## config.mk

```make
export PLATFORM = asap7
export DESIGN_NAME = maquina_estados
export DESIGN_NICKNAME = d
export VERILOG_FILES = /design/src/rtl/maquina_estados_pkg.sv /design/src/rtl/maquina_estados.sv
export SDC_FILE = /design/constraint.sdc
export NUM_CORES = 1
export LEC_CHECK = 0
export BUFFER_PORTS_ARGS = -buffer_cell BUFx2_ASAP7_75t_R
export CORE_ASPECT_RATIO = 1.4
export CORE_MARGIN = 2
export CORE_UTILIZATION = 40
export CORNER = TC
export CTS_CLUSTER_DIAMETER = 30
export DETAILED_ROUTE_END_ITERATION = 12
export PLACE_DENSITY = 0.74
export SLEW_MARGIN = 20
export SYNTH_ARGS = -nofsm -noshare
export SYNTH_HDL_FRONTEND = slang
export SYNTH_SLANG_ARGS = --single-unit
```

## constraint.sdc

```tcl
# times in ps, capacitances in fF
create_clock -name clk -period 240 [get_ports clk]
set_input_delay 24 -clock clk [delete_from_list [all_inputs] [get_ports clk]]
set_output_delay 24 -clock clk [all_outputs]
set_load 10 [all_outputs]
```

## src/rtl/maquina_estados_pkg.sv

```systemverilog
// Shared state codes and reset threshold defaults for the FIFO monitor FSM.
package maquina_estados_pkg;

  localparam logic [2:0] ST_RESET  = 3'd0;
  localparam logic [2:0] ST_INIT   = 3'd1;
  localparam logic [2:0] ST_IDLE   = 3'd2;
  localparam logic [2:0] ST_ACTIVE = 3'd3;
  localparam logic [2:0] ST_ERROR  = 3'd4;

  typedef enum logic [2:0] {
    E_RESET  = ST_RESET,
    E_INIT   = ST_INIT,
    E_IDLE   = ST_IDLE,
    E_ACTIVE = ST_ACTIVE,
    E_ERROR  = ST_ERROR
  } estado_t;

  localparam logic [2:0] ALTO_RST_DEF = 3'd6;
  localparam logic [2:0] BAJO_RST_DEF = 3'd1;

endpackage

```

## src/rtl/maquina_estados.sv

```systemverilog
// FIFO-bank monitor: owns the almost-full/almost-empty thresholds and tracks overflow.
// Optional threshold sanity check on INIT exit enabled by macro UMBRAL_CHECK_EN.
//
// state  | meaning
// RESET  | held in reset, thresholds at defaults
// INIT   | thresholds loaded from alto_in/bajo_in while init=1
// IDLE   | all FIFOs empty
// ACTIVE | at least one FIFO holds data
// ERROR  | overflow (or bad thresholds) seen; only reset leaves
module maquina_estados
  import maquina_estados_pkg::*;
#(
  parameter int                     N_FIFOS  = 8,
  parameter int                     UMBRAL_W = 3,
  parameter logic [UMBRAL_W-1:0]    ALTO_RST = UMBRAL_W'(ALTO_RST_DEF),
  parameter logic [UMBRAL_W-1:0]    BAJO_RST = UMBRAL_W'(BAJO_RST_DEF)
) (
  input  logic                clk,
  input  logic                reset,
  input  logic                init,
  input  logic [UMBRAL_W-1:0] alto_in,
  input  logic [UMBRAL_W-1:0] bajo_in,
  input  logic [N_FIFOS-1:0]  empty_fifos,
  input  logic [N_FIFOS-1:0]  error_full,
  output logic [UMBRAL_W-1:0] alto,
  output logic [UMBRAL_W-1:0] bajo,
  output logic [2:0]          state,
  output logic                idle_out,
  output logic                active_out,
  output logic                error_out,
  output logic [N_FIFOS-1:0]  error_src,
  output logic                cfg_err
);

  estado_t state_q;

`ifdef UMBRAL_CHECK_EN
  logic cfg_err_q;
  assign cfg_err = cfg_err_q;
`else
  assign cfg_err = 1'b0;
`endif

  always_ff @(posedge clk) begin
    if (reset) begin
      state_q   <= E_RESET;
      alto      <= ALTO_RST;
      bajo      <= BAJO_RST;
      error_src <= '0;
`ifdef UMBRAL_CHECK_EN
      cfg_err_q <= 1'b0;
`endif
    end else begin
      unique case (state_q)
        E_RESET: state_q <= E_INIT;
        E_INIT: begin
          if (|error_full) begin
            state_q   <= E_ERROR;
            error_src <= error_src | error_full;
          end else if (init) begin
            alto <= alto_in;
            bajo <= bajo_in;
          end else begin
`ifdef UMBRAL_CHECK_EN
            if (bajo >= alto) begin
              state_q   <= E_ERROR;
              cfg_err_q <= 1'b1;
            end else begin
              state_q <= E_IDLE;
            end
`else
            state_q <= E_IDLE;
`endif
          end
        end
        E_IDLE, E_ACTIVE: begin
          if (|error_full) begin
            state_q   <= E_ERROR;
            error_src <= error_src | error_full;
          end else if (init) begin
            // Load on the entry edge so a one-cycle init pulse still takes effect.
            state_q <= E_INIT;
            alto    <= alto_in;
            bajo    <= bajo_in;
          end else if (state_q == E_IDLE && !(&empty_fifos)) begin
            state_q <= E_ACTIVE;
          end else if (state_q == E_ACTIVE && (&empty_fifos)) begin
            state_q <= E_IDLE;
          end
        end
        E_ERROR: error_src <= error_src | error_full;
        default: state_q <= E_RESET;
      endcase
    end
  end

  assign state      = state_q;
  assign idle_out   = (state_q == E_IDLE);
  assign active_out = (state_q == E_ACTIVE);
  assign error_out  = (state_q == E_ERROR);

endmodule

```

Word level (Yosys, flattened, before mapping) --
Cells that the tools add are included. W data, S select, Z words.
Word-level totals: register bits 17, bits in latches 0, RAM bits 0, ROM bits 0, bits of input ports 25, output and inout port bits 21, logic and storage cells 35, memories kept 0
Cells by class: add/subtract/negate cells 0, $mul 0, divide/modulo/power cells 0, order comparisons 0, equal/unequal tests 7, shifts and indexed selects 0, mux-type cells 9, bitwise logic cells 3, reductions and logical operators 12
Operators with widths (count):
- $mux W3 | 6
- $pmux W8 S2 | 1
- $pmux W3 S4 | 1
- $mux W8 | 1
- $or A8 B8 Y8 | 1
- $reduce_and A8 Y1 | 1
- $reduce_or A8 Y1 | 1
- $eq A3 B2 Y1 const B | 2
- $reduce_and A3 Y1 | 2
- $ne A5 B5 Y1 const B | 1
- $eq A3 B1 Y1 const B | 1
- $eq A3 B3 Y1 const B | 1
- $logic_not A3 Y1 | 1
- $ne A3 B3 Y1 const B | 1
- $reduce_or A3 Y1 | 1
- $logic_and A1 B1 Y1 | 2
- $ne A2 B1 Y1 const B | 1
- $not A1 Y1 | 2
- $reduce_and A2 Y1 | 1
- $reduce_bool A2 Y1 | 1
- $reduce_or A2 Y1 | 1
- $logic_not A1 Y1 | 1

Depth between registers and ports, before layout --
Gate-level depths: netlist (run 1).
depth in word-level cells 7, gate-level depth with buffers 6, depth with buffers taken out 5

Worst setup path before layout (run 1) --
No wires, ideal clock.
path kind flip-flop to flip-flop, from register state_q[1], in the netlist state[1], to register state_q[0], in the netlist state[0], library setup time 20.6 ps, arrival time 289.8 ps, data required time 219.4 ps, path slack -70.4 ps, stages on the path, launching flop included 6, buffers on the path 0, clock period less this slack 310.4 ps, path through DFFHQNx1 -> INVx1 -> AND3x1 -> AO221x1 -> AND3x1 -> AO32x1
On the way: longest elaborated chain between the ends 6, elaborated cells on any way between the ends 16, classes of those cells eq/ne (6); mux (4); bitwise (1); reduce/logical (5)
RTL lines:
- start, declared | RTL line maquina_estados.sv:35 | estado_t state_q;
- start signal, assigned | RTL line maquina_estados.sv:46 | state_q <= E_RESET;
- start signal, assigned | RTL line maquina_estados.sv:55 | E_RESET: state_q <= E_INIT;
- start signal, assigned | RTL line maquina_estados.sv:58 | state_q <= E_ERROR;
- $eq A3 B2 Y1 (*)
- net idle_out | RTL line maquina_estados.sv:28 | output logic idle_out,
- $logic_and A1 B1 Y1 | RTL line maquina_estados.sv:85 | end else if (state_q == E_IDLE && !(&empty_fifos)) begin
- $mux W3 | RTL line maquina_estados.sv:85
- $mux W3 | RTL line maquina_estados.sv:80 | end else if (init) begin
- $mux W3 | RTL line maquina_estados.sv:77 | if (|error_full) begin
- $pmux W3 S4 | RTL line maquina_estados.sv:54 | unique case (state_q)
Mark *: on every way through the listed nets, which the timed path passes. The rest lies on a longest branch. A chain may end at the register's enable or synchronous reset.

Worst setup path in the final report (run 1) --
from register state_q[0], in the netlist state[0], to output active_out
On the way: longest elaborated chain between the ends 1
RTL lines:
- $eq A3 B2 Y1 | RTL line maquina_estados.sv:99 | assign active_out = (state_q == E_ACTIVE);
- end, declared | RTL line maquina_estados.sv:29 | output logic active_out,
No other way between the ends.

==> results of run 1 <==
[final cells by class]
class,count,share of cell area [%]
multi-input combinational,58,32.76
sequential,17,29.01
timing repair buffer,50,21.93
tap,46,7.850
inverter,21,5.717
clock buffer,4,2.474
tie,1,0.2560
[registers in the layout, summed over array words and instances (netlist names)]
register   cells
state          3
error_src      8
alto           3
bajo           3
[cells in the final DEF (no fill, tap or decap)]
cell,synthesis,layout
AND2x2,8,8
AND3x1,5,4
AND3x4,0,1
AND4x1,2,2
AND5x1,1,1
AO21x1,10,10
AO21x2,1,1
AO221x1,1,1
AO32x1,1,1
AOI21x1,1,1
BUFx10,0,1
BUFx2,3,46
BUFx3,0,7
DFFHQNx1,17,17
INVx1,21,18
INVx2,0,2
INVx3,0,1
NAND2x1,10,10
NOR2x1,2,2
OA211x2,4,4
OA21x2,1,1
OAI21x1,1,1
OR2x2,5,5
OR3x1,1,1
OR3x2,1,1
OR4x1,3,3
TIELOx1,1,1
[critical path, cell delays in order (launching register included)]
cell,delay (ps)
DFFHQNx1,61
BUFx3,29
INVx2,13
AND3x1,25
BUFx3,30
[through the flow]
step	hold slack (ps)	worst slack (ps)	TNS, ps	std cells	cell area [um2]
floorplan	21.17	-0.8173	-2.949	101	11.94
global placement	47.64	7.538	0	190	16.39
detailed placement	48.76	3.725	0	190	16.39
CTS	7.352	2.154	0	196	16.96
global route	6.513	3.220	0	197	17.09
finish	8.329	9.382	0	197	17.09
[metal layers]
layer | wire length [um] | global-route usage, % | vias to the layer above
M4 | 36 | 2.573 | 27
M7 | 0 | 0 | -
M2 | 99 | 6.527 | 512
M1 | - | - | 423
M5 | 35 | 4.020 | 0
M6 | 0 | 0 | 0
M3 | 145 | 8.255 | 63
[logic make-up after synthesis]
logic type,synth area share [%]
AOI/OAI and AO/OA,17.35
and+or+nand+nor,29.24
DFF,42.13
other,0.3717
buffers and inverters,10.90
[how the worst min path moves through the flow]
stage	from	end	slack, ps	cells after the start
2_1_floorplan	reset	state[2]	21	1
3_3_place_gp	reset	state[2]	48	2
3_5_place_dp	reset	state[2]	49	2
4_1_cts	bajo_in[1]	bajo[1]	7	2
5_1_grt	bajo_in[1]	bajo[1]	7	2
6_report	bajo_in[1]	bajo[1]	8	2
[power groups by stage]
stage	Clock (W)	Sequential (W)	Combinational, W
5_1_grt	0.0000605	0.000104	0.000120
6_report	0.0000577	0.000104	0.000115
2_1_floorplan	0	0.000108	0.0000857
4_1_cts	0.0000581	0.000104	0.000114
3_3_place_gp	0	0.000108	0.000111
3_5_place_dp	0	0.000108	0.000113
[repair_timing]
item | 4_1_cts | 5_1_grt
setup buffers | 0 | 1
hold endpoints to repair | 2 | 0
resized for setup | 0 | 3
hold buffers | 2 | 0
setup endpoints to repair | 0 | 2
==> impl_metrics.csv, run 1 <==
group,metric,value,unit
yosys,synth_ff_type,"DFFHQNx1",
yosys,yosys-top-cells-count,"INVx1, DFFHQNx1, AO21x1, NAND2x1, AND2x2",
yosys,synth_nets,126,
setup_path,r2r_start,"state[0]",
placement,gp_congestion,0.5098,
sta,period_needed,230.6,ps
job,cap_viol_max_count,0,
setup_path,cp-start-kind,"register",
power_and_ir_drop,leakagePower,16.00,nW
yosys,seq_area_frac_synth,42.13,%
cts,cts_sinks,17,
layout,nets,177,
floorplanning,die_area,89.40,um2
drt,wire_per_inst,1.609,um
sta,rsz0062_at_grt,"no",
floorplanning,fp.dieW,8.583,um
sta,setup_violations,0,
cts,clockBufferDepth,2,
layout,antenna_cells,0,
drt,via_per_inst,5.203,
drt,first_pass_iters,4,
layout,final_core_util,61.39,%
sta,tightest_slew,74.74,ps
sta,period_share,96.09,%
setup_path,crit_fanout,5,
sta,max-slew-margin-rel,76.64,%
placement,post-dp-hpwl,270.8,um
setup_path,r2r-end,"bajo[0]",
yosys,ys_warn_count,1,
placement,io_buffers,44,
layout,layout-drive-gt1-share,51.66,%
cts,insertion_delay,46,ps
power_and_ir_drop,pwr_density_cell,16190,mW/mm2
cts,cts_max_level,1,
power_and_ir_drop,power_frac_seq,37.5,%
global_routing,grt_max_degree,14,
power_and_ir_drop,vdd_drop_max,7.888,mV
yosys,yosysUniqueCellTypes,23,
power_and_ir_drop,p_sw_share,37.77,%
setup_path,reg2reg_setup_slack,14,ps
sta,fmax,4.336,GHz
floorplanning,start_util,42.27,%
setup_path,critical_path_class,"reg2out",
setup_path,crit_arrival,207,ps
layout,regArea,4.957,um2
cts,cts_tree,"done",
drt,drc,0,
min_path,min_path_type,"in2reg",
drt,drtIter0Drc,14,
cts,cts_buffers,3,
setup_path,worstSetupEndpoint,"active_out",
yosys,synth.area.top_cells,"DFFHQNx1, INVx1, AO21x1",
power_and_ir_drop,switching_power,0.0001045,W
power_and_ir_drop,power,0.0002767,W
yosys,postSynth.asyncResetShare,0,%
floorplanning,rows,23,
drt,ant_nets,0,
yosys,yosysMostFrequentCell,"INVx1",
power_and_ir_drop,clkPwrFrac,20.8,%
floorplanning,pin_count,46,
yosys,yosysTopAreaCellShare,42.13,%
power_and_ir_drop,power.internal,0.0001722,W
yosys,synth-seq-cells,17,
setup_path,crit_start,"state[0]",
global_routing,track_usage,4.309,%
floorplanning,coreArea,27.83,um2
setup_path,reg2reg_depth,5,
cts,cts.clk_slew.worst_paths,33,ps
cts,clockRootBuffer,"BUFx2",
yosys,synth_area_per_cell,0.1165,um2
sta,fin_worst_skew,4.810,ps
layout,fillers,164,
setup_path,cp.required,216,ps
drt,wirelength,317,um
yosys,syn_inst,101,
sta,drv_slew,0,
power_and_ir_drop,pwr-share-comb,41.7,%
status,status,"finished clean",
yosys,syn_area,11.77,um2
yosys,yosys.area.top_type,"DFFHQNx1",
sta,hold_viol,0,
global_routing,grt_pass1_wl,492,um
global_routing,grt_pass1_vias,1043,
drt,vias,1025,
setup_path,cp-end-kind,"output pin",
global_routing,grt_overflow,0,
layout,syn2layout_area_growth,45.23,%
floorplanning,dieHeight,10.42,um
layout,multi_input_area,5.599,um2
(Power assumes the default switching activity.)
==> inputs of run 2 (changes only) <==
- CORE_ASPECT_RATIO: 1.4 -> 0.8
==> run 2 against run 1 <==
Against the previous run: die area fell by 0.38%; wire length fell by 8.2%; clock skew fell by 1.7 ps; setup slack improved by 1.8 ps; sequential cell count did not move; clock-buffer cell count did not move; sequential power barely moved; total power fell by 5.7%; combinational power barely moved; non-clock buffer count fell by 1.
==> impl_metrics.csv, run 2 (synthesis results as in run 1) <==
group,metric,value,unit
layout,layout-drive-gt1-share,51.33,%
layout,largest_register_ff_count,8,
layout,final_cell_mix,"BUFx2, INVx1, DFFHQNx1, NAND2x1, AO21x1",
cts,cts_sinks,17,
drt,drc,0,
sta,hold_viol,0,
placement,post-dp-hpwl,254.7,um
cts,cts.clk_slew.worst_paths,29,ps
power_and_ir_drop,p_sw_share,39.32,%
layout,layout_commonest_cell,"BUFx2",
drt,first_pass_iters,2,
sta,fin_setup_tns,0,ps
floorplanning,start_util,42.77,%
status,status,"finished clean",
cts,clockRootBuffer,"BUFx2",
sta,period_needed,228.8,ps
min_path,min_path_type,"in2reg",
global_routing,grt_pass1_vias,975,
sta,setup_violations,0,
setup_path,crit_fanout,3,
global_routing,track_usage,4.068,%
sta,drv_slew,0,
setup_path,crit_arrival,205,ps
job,cap_viol_max_count,0,
drt,wirelength,291,um
placement,io_buffers,44,
layout,final_core_util,60.04,%
sta,fmax,4.370,GHz
drt,drtIter0Drc,14,
setup_path,cp-end-kind,"output pin",
cts,cts_tree,"done",
layout,nets,176,
floorplanning,die_area,89.06,um2
global_routing,grt_pass1_wl,470,um
power_and_ir_drop,switching_power,0.0001026,W
sta,tightest_slew,76.17,ps
setup_path,critical_path_class,"reg2out",
floorplanning,rows,17,
layout,antenna_cells,0,
power_and_ir_drop,clkPwrFrac,16.4,%
power_and_ir_drop,pwr_density_cell,15800,mW/mm2
power_and_ir_drop,power_frac_seq,39.8,%
global_routing,grt_overflow,0,
cts,insertion_delay,44,ps
cts,cts_buffers,3,
drt,via_per_inst,5.386,
drt,wire_per_inst,1.582,um
floorplanning,dieHeight,8.850,um
floorplanning,coreArea,27.51,um2
cts,cts_max_level,1,
floorplanning,fp.dieW,10.06,um
power_and_ir_drop,pwr-share-comb,43.9,%
placement,gp_congestion,0.5042,
layout,regMostFlops,"error_src",
layout,syn2layout_area_growth,40.40,%
global_routing,grt_max_degree,14,
sta,period_share,95.35,%
setup_path,cp-start-kind,"register",
sta,max-slew-margin-rel,76.20,%
power_and_ir_drop,power.internal,0.0001583,W
sta,rsz0062_at_grt,"no",
cts,clockBufferDepth,2,
setup_path,cp.required,216,ps
power_and_ir_drop,vdd_drop_max,3.502,mV
floorplanning,pin_count,46,
drt,vias,991,
power_and_ir_drop,power,0.0002610,W
power_and_ir_drop,leakagePower,15.64,nW
drt,ant_nets,0,
sta,fin_worst_skew,3.126,ps
run 2: layout make-up:
class / instances / area, um2
flip-flops and latches: 17 / 4.957
clock buffers: 4 / 0.2916
well taps: 34 / 0.9914
fillers: 161 / 10.99
repair buffers: 49 / 3.660
multi-input cells: 58 / 5.599
tie cells: 1 / 0.04374
inverters: 21 / 0.9769
run 2: worst paths after layout:
check,start,to,slack [ps],cells past startpoint
setup / recovery,state[1],error_out,11,4
hold / removal,init,state[1],2,3
setup reg to reg,state[1],bajo[0],21,5
hold reg to reg,alto[1],alto[1],70,2
run 2: critical path: stages (launching register included):
cell,delay [ps]
DFFHQNx1,62
NAND2x1,18
OR2x2,31
INVx2,10
BUFx2,37
run 2: per-stage QoR:
| step | std cells | hold slack, ps | setup WS, ps | area, um2 |
|---|---|---|---|---|
| after detailed placement | 178 | 47.68 | 4.308 | 16.04 |
| final | 184 | 1.708 | 11.15 | 16.52 |
| after global placement | 178 | 47.76 | 7.139 | 16.04 |
| after CTS | 183 | 1.065 | 4.806 | 16.40 |
| after floorplan | 101 | 21.17 | -0.8173 | 11.94 |
| after global routing | 184 | 0.1565 | 2.644 | 16.52 |
run 2: what timing repair did:
item / CTS / global route
setup endpoints to repair: 0 / 3
hold endpoints to repair: 1 / 0
gates resized for setup: 0 / 2
setup buffers: 0 / 1
hold buffers: 1 / 0
run 2: power by group through the flow:
| stage | clock [W] | sequential [W] | combinational [W] |
|---|---|---|---|
| after global placement | 0 | 0.000108 | 0.000112 |
| after CTS | 0.0000431 | 0.000104 | 0.000113 |
| after detailed placement | 0 | 0.000108 | 0.000113 |
| final | 0.0000427 | 0.000104 | 0.000115 |
| after floorplan | 0 | 0.000108 | 0.0000857 |
| after global routing | 0.0000455 | 0.000104 | 0.000119 |
run 2: routing by layer:
layer	up-vias	wire (um)	global-route usage (%)
M1	421	-	-
M2	485	114	8.226
M3	62	109	6.634
M4	23	35	2.350
M5	0	31	3.065
M6	0	0	0
M7	-	0	0
==> inputs of run 3 (changes only) <==
- CELL_PAD_IN_SITES_DETAIL_PLACEMENT: unset -> 1
- CELL_PAD_IN_SITES_GLOBAL_PLACEMENT: unset -> 1
- CORE_UTILIZATION: 40 -> 30
- PLACE_DENSITY: 0.74 -> unset
- PLACE_DENSITY_LB_ADDON: unset -> 0.1
==> run 3 against run 2 <==
Against the previous run: critical path depth did not move; final cell count rose by 3.8%; die area rose by 19%; sequential cell count did not move; global-route usage fell by 0.35 points; final area rose by 2.4%; critical path type unchanged; maximum frequency fell by 0.58%; register-to-register slack got worse by 5 ps; clock-buffer cell count did not move; non-clock buffer count rose by 1; clock power rose by 37%; highest routed layer unchanged; combinational power barely moved.
==> impl_metrics.csv, run 3 (synthesis results as in run 1) <==
group,metric,value,unit
status,status,"finished clean",
layout,antenna_cells,0,
floorplanning,dieHeight,9.601,um
sta,fin_worst_skew,3.608,ps
drt,wire_per_inst,1.670,um
floorplanning,die_area,105.6,um2
global_routing,grt_pass1_wl,494,um
drt,routed-wl-m4,44,um
power_and_ir_drop,clkPwrFrac,21.2,%
cts,cts_max_level,1,
setup_path,critical_path_class,"reg2out",
power_and_ir_drop,vdd_drop_max,3.851,mV
power_and_ir_drop,leakagePower,16.04,nW
cts,cts_buffers,3,
cts,cts_tree,"done",
sta,setup_ws,9.807,ps
floorplanning,fp.dieW,11.00,um
sta,hold_viol,0,
setup_path,cp-end-kind,"output pin",
floorplanning,rows,20,
placement,io_buffers,44,
layout,nets,177,
layout,regMostFlops,"error_src",
placement,post-dp-hpwl,273.5,um
placement,gp_congestion,0.5141,
power_and_ir_drop,p_sw_share,37.94,%
setup_path,cp-start-kind,"register",
floorplanning,start_util,31.52,%
drt,drc,0,
sta,setup_violations,0,
setup_path,reg2reg_depth,5,
drt,via_per_inst,5.215,
setup_path,r2r-end,"bajo[0]",
drt,drtIter0Drc,37,
min_path,hold_end,"alto[0]",
setup_path,r2r_start,"state[0]",
sta,tightest_slew,77.16,ps
power_and_ir_drop,power,0.0002770,W
cts,cts_sinks,17,
floorplanning,pin_count,46,
drt,drt-m2-wl,129,um
job,cap_viol_max_count,0,
cts,clockRootBuffer,"BUFx2",
placement,pre_cts_ws,1.744,ps
global_routing,grt_max_degree,14,
global_routing,track_usage,3.715,%
drt,ant_nets,0,
drt,first_pass_iters,2,
min_path,whs_path_depth,2,
sta,period_share,95.91,%
setup_path,crit_fanout,3,
cts,insertion_delay,46,ps
setup_path,cp.required,216,ps
drt,vias,996,
layout,final_cells,191,
drt,dr_wl_m3,117,um
cts,cts.clk_slew.worst_paths,33,ps
min_path,min_path_type,"in2reg",
sta,fin_hold_ws,5.221,ps
power_and_ir_drop,power_frac_seq,37.4,%
layout,layout-drive-gt1-share,51.66,%
setup_path,reg2reg_setup_slack,16,ps
layout,syn2layout_area_growth,43.74,%
min_path,min_from,"alto_in[0]",
sta,max-slew-margin-rel,75.89,%
power_and_ir_drop,pwr-share-comb,41.4,%
cts,clockBufferDepth,2,
sta,fmax,4.344,GHz
setup_path,crit_arrival,206,ps
sta,drv_slew,0,
layout,final_cell_mix,"BUFx2, INVx1, DFFHQNx1, NAND2x1, AO21x1",
drt,wirelength,319,um
layout,largest_register_ff_count,8,
global_routing,grt_pass1_vias,996,
sta,period_needed,230.2,ps
power_and_ir_drop,switching_power,0.0001051,W
power_and_ir_drop,pwr_density_cell,16380,mW/mm2
floorplanning,coreArea,37.32,um2
placement,dp_cells,184,
power_and_ir_drop,power.internal,0.0001719,W
layout,layout_commonest_cell,"BUFx2",
global_routing,grt_overflow,0,
[run 3: changes by cell type in the layout (fill, tap and decap cells not counted), sizes merged]
cell,delta
BUF,+1
[run 3: power groups by stage]
stage	Clock [W]	Combinational (W)	Sequential (W)
detailed placement	0	0.000113	0.000108
floorplan	0	0.0000857	0.000108
global placement	0	0.000113	0.000108
global route	0.0000616	0.000120	0.000104
finish	0.0000586	0.000115	0.000104
CTS	0.0000595	0.000113	0.000104
[run 3: per-stage QoR]
stage	TNS, ps	utilization, %	cell area (um2)
floorplan	-2.949	-	11.94
global placement	0	43.44	16.21
detailed placement	0	43.44	16.21
CTS	0	44.77	16.71
global route	-0.9822	45.31	16.91
finish	0	45.31	16.91
[run 3: timing repair]
| item | in CTS | in global routing |
|---|---|---|
| endpoints found under the hold margin | 1 | 1 |
| gates resized for setup | 0 | 3 |
| endpoints found under the setup margin | 0 | 3 |
| hold buffers | 1 | 1 |
| setup buffers | 0 | 1 |
[run 3: how the worst max path moves through the flow]
stage / from / endpoint / slack [ps] / cells after the start
global route: state[0] / active_out / -0.6 / 4
CTS: state[0] / active_out / 1 / 4
detailed placement: error_full[3] / bajo[2] / 2 / 6
finish: state[0] / error_out / 10 / 4
floorplan: state[0] / alto[0] / -0.8 / 6
global placement: error_full[3] / bajo[2] / 5 / 6
[run 3: layer usage]
layer | track usage, % | part of all wire, % | vias up
M1 | - | - | 423
M2 | 7.159 | 40 | 495
M3 | 5.948 | 37 | 57
M4 | 3.614 | 14 | 21
M5 | 1.819 | 8.5 | 0
M6 | 0 | 0 | 0
M7 | 0 | 0 | -
[run 3: cell type report]
class                           count  area [um2]
Clock buffer                        4      0.4228
Tap cell                           40       1.166
Multi-Input combinational cell     58       5.599
Timing Repair Buffer               50       3.747
Fill cell                         284       20.41
Sequential cell                    17       4.957
Tie cell                            1     0.04374
Inverter                           21      0.9769
[run 3: worst max-delay path, stage by stage, from the launching register on]
cell and delay (ps):
DFFHQNx1 60, NAND2x1 28, OR2x2 32, INVx2 10, BUFx3 29
